[src/rtl/visualizador_estado_pkg.sv]
// rtl/visualizador_estado_pkg.sv - glyph codes and state codes for the alarm display
package visualizador_estado_pkg;

  localparam logic [3:0] G_0     = 4'd0;
  localparam logic [3:0] G_1     = 4'd1;
  localparam logic [3:0] G_2     = 4'd2;
  localparam logic [3:0] G_3     = 4'd3;
  localparam logic [3:0] G_4     = 4'd4;
  localparam logic [3:0] G_5     = 4'd5;
  localparam logic [3:0] G_6     = 4'd6;
  localparam logic [3:0] G_7     = 4'd7;
  localparam logic [3:0] G_8     = 4'd8;
  localparam logic [3:0] G_9     = 4'd9;
  localparam logic [3:0] G_E     = 4'd10;
  localparam logic [3:0] G_P     = 4'd11;
  localparam logic [3:0] G_L     = 4'd12;
  localparam logic [3:0] G_DASH  = 4'd13;
  localparam logic [3:0] G_BLANK = 4'd14;

  localparam logic [1:0] EST_INV = 2'b00;
  localparam logic [1:0] EST_0   = 2'b01;
  localparam logic [1:0] EST_1   = 2'b10;
  localparam logic [1:0] EST_2   = 2'b11;

  // State number shown after the 'E'; the invalid code shows a dash.
  function automatic logic [3:0] est_glyph(input logic [1:0] est);
    case (est)
      EST_0:   return G_0;
      EST_1:   return G_1;
      EST_2:   return G_2;
      default: return G_DASH;
    endcase
  endfunction

endpackage

[src/rtl/visualizador_estado_deco_7seg.sv]
// rtl/visualizador_estado_deco_7seg.sv - glyph code to active-low {g,f,e,d,c,b,a}
module deco_7seg
  import visualizador_estado_pkg::*;
(
  input  logic [3:0] i_glyph,
  output logic [6:0] o_seg
);

  always_comb begin
    o_seg = 7'b1111111;
    case (i_glyph)
      G_0:     o_seg = 7'b1000000;
      G_1:     o_seg = 7'b1111001;
      G_2:     o_seg = 7'b0100100;
      G_3:     o_seg = 7'b0110000;
      G_4:     o_seg = 7'b0011001;
      G_5:     o_seg = 7'b0010010;
      G_6:     o_seg = 7'b0000010;
      G_7:     o_seg = 7'b1111000;
      G_8:     o_seg = 7'b0000000;
      G_9:     o_seg = 7'b0010000;
      G_E:     o_seg = 7'b0000110;
      G_P:     o_seg = 7'b0001100;
      G_L:     o_seg = 7'b1000111;
      G_DASH:  o_seg = 7'b0111111;
      default: o_seg = 7'b1111111;
    endcase
  end

endmodule

[src/rtl/visualizador_estado.sv]
// rtl/visualizador_estado.sv - 4-digit 7-segment display of alarm state, entry count and danger blink
module visualizador_estado
  import visualizador_estado_pkg::*;
#(
  parameter int REFRESH_W = 18,
  parameter int BLINK_W   = 25
) (
  input  logic       clk,
  input  logic       reset,
  input  logic       EN_7,
  input  logic [1:0] estado,
  input  logic       led_pelig,
  output logic [3:0] an,
  output logic [6:0] seg
);

  localparam logic [REFRESH_W-1:0] SCAN_ONE  = 1;
  localparam logic [BLINK_W-1:0]   BLINK_ONE = 1;

  logic                 r_en_q;
  logic [1:0]           r_est_q;
  logic [1:0]           r_est_p;
  logic                 r_pel_q;
  logic [REFRESH_W-1:0] r_scan;
  logic [BLINK_W-1:0]   r_blink;
  logic [3:0]           r_dec;
  logic [3:0]           r_uni;
  logic [3:0]           r_an;
  logic [6:0]           r_seg;

  logic [1:0] w_sel;
  logic [3:0] w_glyph;
  logic [6:0] w_seg;
  logic [3:0] w_an;
  logic       w_dark;
  logic       w_entry;

  assign w_sel   = r_scan[REFRESH_W-1 -: 2];
  assign w_an    = ~(4'b0001 << w_sel);
  assign w_dark  = ~r_en_q | (r_pel_q & r_blink[BLINK_W-1]);
  assign w_entry = (r_est_q == EST_1) && (r_est_p != EST_1);

  always_comb begin
    w_glyph = G_BLANK;
    case (w_sel)
      2'd3: w_glyph = r_pel_q ? G_P : G_E;
      2'd2: w_glyph = r_pel_q ? G_E : est_glyph(r_est_q);
      2'd1: w_glyph = r_pel_q ? G_L : r_dec;
      2'd0: w_glyph = r_pel_q ? G_1 : r_uni;
      default: w_glyph = G_BLANK;
    endcase
  end

  deco_7seg u_deco (
    .i_glyph (w_glyph),
    .o_seg   (w_seg)
  );

  always_ff @(posedge clk) begin
    if (reset) begin
      r_en_q  <= 1'b0;
      r_est_q <= 2'b00;
      r_est_p <= 2'b00;
      r_pel_q <= 1'b0;
      r_scan  <= '0;
      r_blink <= '0;
      r_dec   <= 4'd0;
      r_uni   <= 4'd0;
      r_an    <= 4'b1111;
      r_seg   <= 7'b1111111;
    end else begin
      r_en_q  <= EN_7;
      r_est_q <= estado;
      r_est_p <= r_est_q;
      r_pel_q <= led_pelig;
      r_scan  <= r_scan + SCAN_ONE;
      // Restart the blink on a fresh alarm so PELI is always lit first.
      r_blink <= (led_pelig && !r_pel_q) ? '0 : r_blink + BLINK_ONE;

      if (w_entry) begin
        if (r_uni == 4'd9) begin
          r_uni <= 4'd0;
          r_dec <= (r_dec == 4'd9) ? 4'd0 : r_dec + 4'd1;
        end else begin
          r_uni <= r_uni + 4'd1;
        end
      end

      if (w_dark) begin
        r_an  <= 4'b1111;
        r_seg <= 7'b1111111;
      end else begin
        r_an  <= w_an;
        r_seg <= w_seg;
      end
    end
  end

  assign an  = r_an;
  assign seg = r_seg;

endmodule
[config.mk]
export PLATFORM = ihp-sg13g2
export DESIGN_NAME = visualizador_estado
export DESIGN_NICKNAME = d
export VERILOG_FILES = /design/src/rtl/visualizador_estado_pkg.sv /design/src/rtl/visualizador_estado_deco_7seg.sv /design/src/rtl/visualizador_estado.sv
export SDC_FILE = /design/constraint.sdc
export NUM_CORES = 1
export LEC_CHECK = 0
export BUFFER_PORTS_ARGS = -buffer_cell sg13g2_buf_2
export CAP_MARGIN = 25
export CORE_ASPECT_RATIO = 1.5
export CORE_MARGIN = 22
export CORE_UTILIZATION = 52
export CTS_BUF_LIST = sg13g2_buf_2 sg13g2_buf_4 sg13g2_buf_8
export CTS_CLUSTER_SIZE = 6
export DETAILED_ROUTE_END_ITERATION = 16
export GPL_TIMING_DRIVEN = 0
export PLACE_DENSITY_LB_ADDON = 0.15
export SLEW_MARGIN = 10
export SYNTH_ARGS = -nofsm -noshare
export SYNTH_HDL_FRONTEND = slang
export SYNTH_SLANG_ARGS = --single-unit
[constraint.sdc]
create_clock -name clk -period 1.61 [get_ports clk]
set_input_delay 0 -clock clk [delete_from_list [all_inputs] [get_ports clk]]
set_output_delay 0 -clock clk [all_outputs]
set_load 0.005 [all_outputs]
==> results of run 1 <==
state kept, by name, indices dropped and copies added (netlist names):
| name | count |
|---|---|
| an | 4 |
| r_est_q | 2 |
| r_scan | 18 |
| r_uni | 4 |
| r_pel_q | 1 |
| r_blink | 25 |
| seg | 7 |
| r_est_p | 2 |
| r_en_q | 1 |
| r_dec | 4 |
final timing paths:
path                                 start           to  slack [ps]  cells after the start
worst max-delay path            r_blink[0]  r_blink[22]         140                      8
worst min-delay path                  EN_7       r_en_q         200                      3
worst max register to register  r_blink[0]  r_blink[22]         140                      8
worst min register to register  r_blink[0]   r_blink[0]         310                      1
layer usage:
layer	GRT usage	vias to the layer above	wire [µm]
Metal3	0.07310	8	3079
Metal1	-	1350	-
Metal2	0.1466	971	4974
Metal4	0	0	33
Metal5	0	-	0
cell usage after synthesis:
master	n	area [µm²]
buf_1	15	108.9
nand2_1	24	174.2
and2_1	7	63.50
nand4_1	8	87.09
xor2_1	29	420.9
nand2b_1	4	36.29
mux2_1	1	18.14
xnor2_1	16	232.2
or4_1	1	14.52
nor2b_1	11	99.79
inv_1	9	48.99
a21oi_1	9	81.65
tiehi	1	7.258
and4_1	5	72.58
and3_1	7	88.91
nor2_1	60	435.5
a22oi_1	4	43.39
nand3b_1	1	12.70
nand3_1	19	172.4
nor4_2	2	43.55
or2_1	7	63.50
buf_8	1	23.59
and4_2	1	16.33
o21ai_1	16	145.2
dfrbpq_1	68	3331
a21o_1	5	63.50
a221oi_1	1	14.52
nor3_1	5	45.36
area by class of cell:
| class | instances | share of cell area |
|---|---|---|
| sequential | 68 | 0.4615 |
| multi-input combinational | 243 | 0.3389 |
| tie | 68 | 0.06838 |
| clock buffer | 17 | 0.05430 |
| timing repair buffer | 32 | 0.04274 |
| buffer | 16 | 0.01835 |
| clock inverter | 12 | 0.009050 |
| inverter | 9 | 0.006787 |
stage by stage:
step	setup WS (ps)	util	std cells
global placement	245.0	0.5868	419
floorplan	382.8	-	404
global route	48.47	0.6429	465
CTS	12.45	0.6419	464
finish	138.4	0.6429	465
detailed placement	23.40	0.5939	430
report_power, final:
part / internal, mW / total, mW / switching [mW]
combinational: 0.0428 / 0.105 / 0.0623
clock: 0.770 / 1.24 / 0.465
sequential: 2.28 / 2.29 / 0.0128
cell families after synthesis:
group | Yosys count
and+or+nand+nor | 162
DFF | 68
xor gates and xnor gates | 45
AOI/OAI and AO/OA | 35
buffers and inverters | 25
muxes | 1
other | 1
what timing repair did:
item,CTS,global route
hold buffers,5,0
endpoints found under the setup margin,0,11
endpoints found under the hold margin,5,0
resized for setup,0,2
setup buffers,0,1
worst register-to-register path, stage by stage (launching register included):
cell and delay (ps):
dfrbpq_1 220, and4_2 220, nand3_1 160, nor4_2 220, buf_8 120, buf_2 120, nand3_1 100, xor2_1 120
nor2_1 70
==> results.json, run 1 <==
{
  "path_cells": "and4_2 -> nand3_1 -> nor4_2 -> buf_8 -> buf_2 -> nand3_1 -> xor2_1 -> nor2_1",
  "finalSetupViolCount": 0,
  "die_w_um": 131.5,
  "synth_comb_area_leader": "simple AND/OR/NAND/NOR gates",
  "fin_area_um2": 7218,
  "wl_per_cell_um": 17.39,
  "syn_area_um2": 5966,
  "diodes": 0,
  "row_count": 34,
  "post-route-period-util": 0.9141,
  "arrival_ps": 1680,
  "layout_common_cells": "dfrbpq_1, tiehi, nor2_1",
  "min_path_type": "in2reg",
  "nFillCells": 569,
  "numCtsBuffers": 17,
  "clkSinkCount": 68,
  "relSlewSlack": 0.8816,
  "vias_per_cell": 5.009,
  "finalWirelength_mm": 8.087,
  "rsz0062_at_grt": "no",
  "place_area_um2": 6668,
  "clk_latency_ps": 330,
  "htree_levels": 4,
  "grt_pass1_vias": 2401,
  "muxShareOfSynthArea": 0.003041,
  "area_growth_pct": 20.99,
  "io_pins": 17,
  "end_kind": "flip-flop",
  "required_ps": 1810,
  "initial_utilization": 0.5314,
  "path_clk_slew_ps": 30,
  "clk_path_buf_depth": 2,
  "cts_tree": "built",
  "synthSimpleGateAreaFrac": 0.2391,
  "dr.pass1.iters": 4,
  "synth_cell_types": 28,
  "finalCriticalPeriod_ps": 1472,
  "die_area_um2": 23030,
  "antenna_found_initial": 0,
  "cp_slowest_cell": "dfrbpq_1",
  "final-max-slew-violation-count": 0,
  "grt_max_degree": 17,
  "grt_pass1_wl_mm": 13.79,
  "path_class": "reg2reg",
  "die_y_um": 175.2,
  "yosysWarningCount": 1,
  "num_vias": 2329,
  "worstPathMaxFanout": 8,
  "hpwl_mm": 6.035,
  "hold_slack_ps": 197.5,
  "gp_congestion": 0.4915,
  "num-nets-final": 461,
  "drv_fanout": 1,
  "hold_viol_final": 0,
  "synth_cells": 337,
  "ys_seq_area_frac": 0.5584,
  "regArea_um2": 3331,
  "failed_checks": "fanout limit",
  "core_um2": 11230,
  "cpPeakStageDelay_ps": 220,
  "critPathLaunchType": "flip-flop",
  "cp_common_cell": "nand3_1",
  "cts-root-buf": "buf_4",
  "clock_skew_ps": 3.271,
  "taps": 0,
  "finalPower_mw": 3.633,
  "crit_family": "simple AND/OR/NAND/NOR gates",
  "synth_xor_area_frac": 0.1095,
  "worst_pin_slew_ps": 296.8,
  "grt_overflow": 0,
  "avgSynthCellArea_um2": 17.70,
  "drc": 0,
  "outcome": "finished with violations",
  "multiInputGateArea_um2": 2446,
  "ys_seq_elements": 68,
  "fmax_mhz": 679.5,
  "cap_violations": 0,
  "drt_iter0_markers": 66,
  "leakage_nw": 286.4,
  "drive_gt1_frac": 0.08172,
  "antenna_left": 0,
  "critical_path_buf_inv_count": 2,
  "setup-tns-final_ps": 0,
  "powerDensity_nw_per_um2": 503.4,
  "ir_drop_mv": 8.242,
  "synth-compound-area-share": 0.05837,
  "track_usage": 0.05261,
  "port_buffers": 15
}
Note: power is estimated with default switching activity, not from simulation.
==> run 2, diff against run 1 <==
--- a/config.mk
+++ b/config.mk
@@ -5,6 +5,7 @@
 export SDC_FILE = /design/constraint.sdc
 export NUM_CORES = 1
 export LEC_CHECK = 0
+export ABC_AREA = 1
 export BUFFER_PORTS_ARGS = -buffer_cell sg13g2_buf_2
 export CAP_MARGIN = 25
 export CORE_ASPECT_RATIO = 1.5
==> run 2 against run 1 <==
Against the previous run: the flow still finishes with violations (fanout limit); first-iteration DRC count up 98%; final cell count up 12%; flip-flop and latch count unchanged; clock skew up 3.8 ps; via count up 14%; critical endpoint is now r_blink[4]; highest routed layer unchanged.
==> results.json, run 2 <==
{
  "ys_seq_area_frac": 0.5816,
  "ys_seq_elements": 68,
  "rrSetupSlack_ps": 70,
  "row_count": 33,
  "cts-root-buf": "buf_4",
  "area_growth_pct": 26.96,
  "leakage_nw": 240.0,
  "end_kind": "flip-flop",
  "min_path_type": "in2reg",
  "clock_skew_ps": 7.089,
  "cap_violations": 0,
  "num_vias": 2658,
  "worstHoldEndpoint": "r_est_q[0]",
  "taps": 0,
  "dp.cells": 450,
  "ys_top_cells_by_count": "dfrbpq_1, nor2_1, inv_1, nand2_1, nor3_1",
  "hold_viol_final": 0,
  "postLayoutCoreUtil": 0.6823,
  "nFillCells": 547,
  "path_class": "reg2reg",
  "yosysTopAreaCellShare": 0.5816,
  "failed_checks": "fanout limit",
  "clkSinkCount": 68,
  "arrival_ps": 1740,
  "fin_ws_ps": 65.29,
  "synth_cells": 362,
  "ir_drop_mv": 5.292,
  "synth_area_leaders": "dfrbpq_1, nor2_1, nor3_1",
  "vias_per_cell": 5.082,
  "finalPower_mw": 3.641,
  "gp_congestion": 0.4926,
  "powerDensity_nw_per_um2": 500.7,
  "drive_gt1_frac": 0.1224,
  "clk_latency_ps": 330,
  "fin_area_um2": 7272,
  "diodes": 0,
  "internal-power_mw": 3.091,
  "multiInputGateArea_um2": 2108,
  "die_area_um2": 22380,
  "mostFrequentLayoutCell": "tiehi",
  "place_area_um2": 6394,
  "clk_path_buf_depth": 2,
  "reg2reg_to": "r_blink[4]",
  "worst_pin_slew_ps": 391.5,
  "layout_common_cells": "tiehi, dfrbpq_1, inv_1",
  "critPathLaunchType": "flip-flop",
  "die_y_um": 172.5,
  "grt_overflow": 0,
  "sw_frac_of_total": 0.1510,
  "largest_reg_flops": 25,
  "io_pins": 17,
  "hold_slack_ps": 191.5,
  "final-max-slew-violation-count": 0,
  "min_from": "estado[0]",
  "grt_pass1_wl_mm": 14.00,
  "antenna_left": 0,
  "r2r_cells": 17,
  "dr.pass1.iters": 4,
  "grt_max_degree": 17,
  "pwr-share-comb": 0.029,
  "outcome": "finished with violations",
  "yosys.cell_count.top_type": "dfrbpq_1",
  "synth_area_leader_cell": "dfrbpq_1",
  "setup-tns-final_ps": 0,
  "track_usage": 0.05522,
  "p_clk_frac": 0.341,
  "hpwl_mm": 6.040,
  "largest_register": "r_blink",
  "yosysWarningCount": 1,
  "pre_cts_ws_ps": -229.4,
  "fmax_mhz": 647.4,
  "hold_depth": 3,
  "drc": 0,
  "power.switching_mw": 0.5496,
  "finalWirelength_mm": 8.585,
  "post-route-period-util": 0.9594,
  "initial_utilization": 0.5375,
  "numCtsBuffers": 17,
  "finalSetupViolCount": 0,
  "core_um2": 10660,
  "synth_cell_types": 25,
  "yosys_most_used_dff": "dfrbpq_1",
  "avgSynthCellArea_um2": 15.82,
  "port_buffers": 15,
  "htree_levels": 4,
  "wl_per_cell_um": 16.41,
  "drt_iter0_markers": 131,
  "path_clk_slew_ps": 30,
  "required_ps": 1800,
  "relSlewSlack": 0.8439,
  "drv_fanout": 1,
  "num-nets-final": 519,
  "rsz0062_at_grt": "yes",
  "cts_tree": "built",
  "regArea_um2": 3337,
  "worstPathMaxFanout": 3,
  "antenna_found_initial": 0,
  "sequentialPowerShare": 0.630,
  "syn_area_um2": 5728,
  "r2r-start": "r_blink[0]",
  "grt_pass1_vias": 2475,
  "die_w_um": 129.7,
  "finalCriticalPeriod_ps": 1545,
  "final_cells": 523
}
==> run 2: cell types whose count changed after synthesis, moves of 7 or more <==
cell     previous run  this run
a21oi_1             9        16
buf_1              15         6
inv_1               9        50
nand2_1            24        43
nor2b_2             0         7
nor3_1              5        38
or2_1               7         0
xnor2_1            16         1
xor2_1             29         1
==> run 2: power by group through the flow <==
stage	combinational, mW	clock, mW	sequential [mW]
after floorplan	0.0689	0	2.31
after global placement	0.0911	0	2.31
after detailed placement	0.0959	0	2.31
after CTS	0.103	1.27	2.29
after global routing	0.123	1.34	2.29
final	0.107	1.24	2.29
==> run 2: metal layers <==
| layer | vias to the layer above | routed length [µm] | global-route usage |
|---|---|---|---|
| Metal3 | 56 | 3122 | 0.07183 |
| Metal5 | - | 0 | 0 |
| Metal2 | 1130 | 5229 | 0.1632 |
| Metal4 | 0 | 233 | 0 |
| Metal1 | 1472 | - | - |
==> run 2: final cells by class <==
class,instances,share of cell area
inverters,50,0.03792
repair buffers,65,0.07660
clock inverters,12,0.008982
flip-flops and latches,68,0.4588
tie cells,68,0.06786
multi-input cells,237,0.2899
plain buffers,6,0.005988
clock buffers,17,0.05389
==> run 2: worst max path at each step <==
| stage | depth (start not counted) | from | endpoint | slack [ps] |
|---|---|---|---|---|
| final | 17 | r_blink[0] | r_blink[4] | 70 |
| after global placement | 9 | r_blink[0] | r_blink[24] | -210 |
| after floorplan | 9 | r_blink[0] | r_blink[24] | 100 |
| after global routing | 10 | r_blink[0] | r_blink[20] | -100 |
| after CTS | 11 | r_blink[0] | r_blink[24] | 10 |
| after detailed placement | 9 | r_blink[0] | r_blink[24] | -230 |
==> run 2: logic make-up (layout without fill, tap and decap cells) <==
logic type      Yosys count  in the layout  share of synthesized area
buf+inv                  56            150                    0.05512
other cells               1             68                   0.001267
xor+xnor                  2              2                   0.005068
compound gates           29             29                    0.04624
flops                    68             68                     0.5816
simple gates            206            206                     0.3107
==> run 2: repair_timing <==
item	CTS	global route
setup buffers	28	13
endpoints found under the hold margin	5	0
setup endpoints to repair	12	17
resized for setup	2	14
gates cloned	0	0
pin swaps	9	13
hold buffers	5	0
==> run 2: critical path, cell delays in order, from the launching register on <==
cell and delay (ps):
dfrbpq_2 190, nand3_1 110, buf_1 100, buf_1 60
buf_1 60, buf_1 60, buf_1 70, buf_1 70
buf_1 60, buf_1 60, buf_1 60, buf_1 60
buf_1 60, buf_1 70, buf_1 80, nor2_2 70
nor2_1 50, nor3_2 100
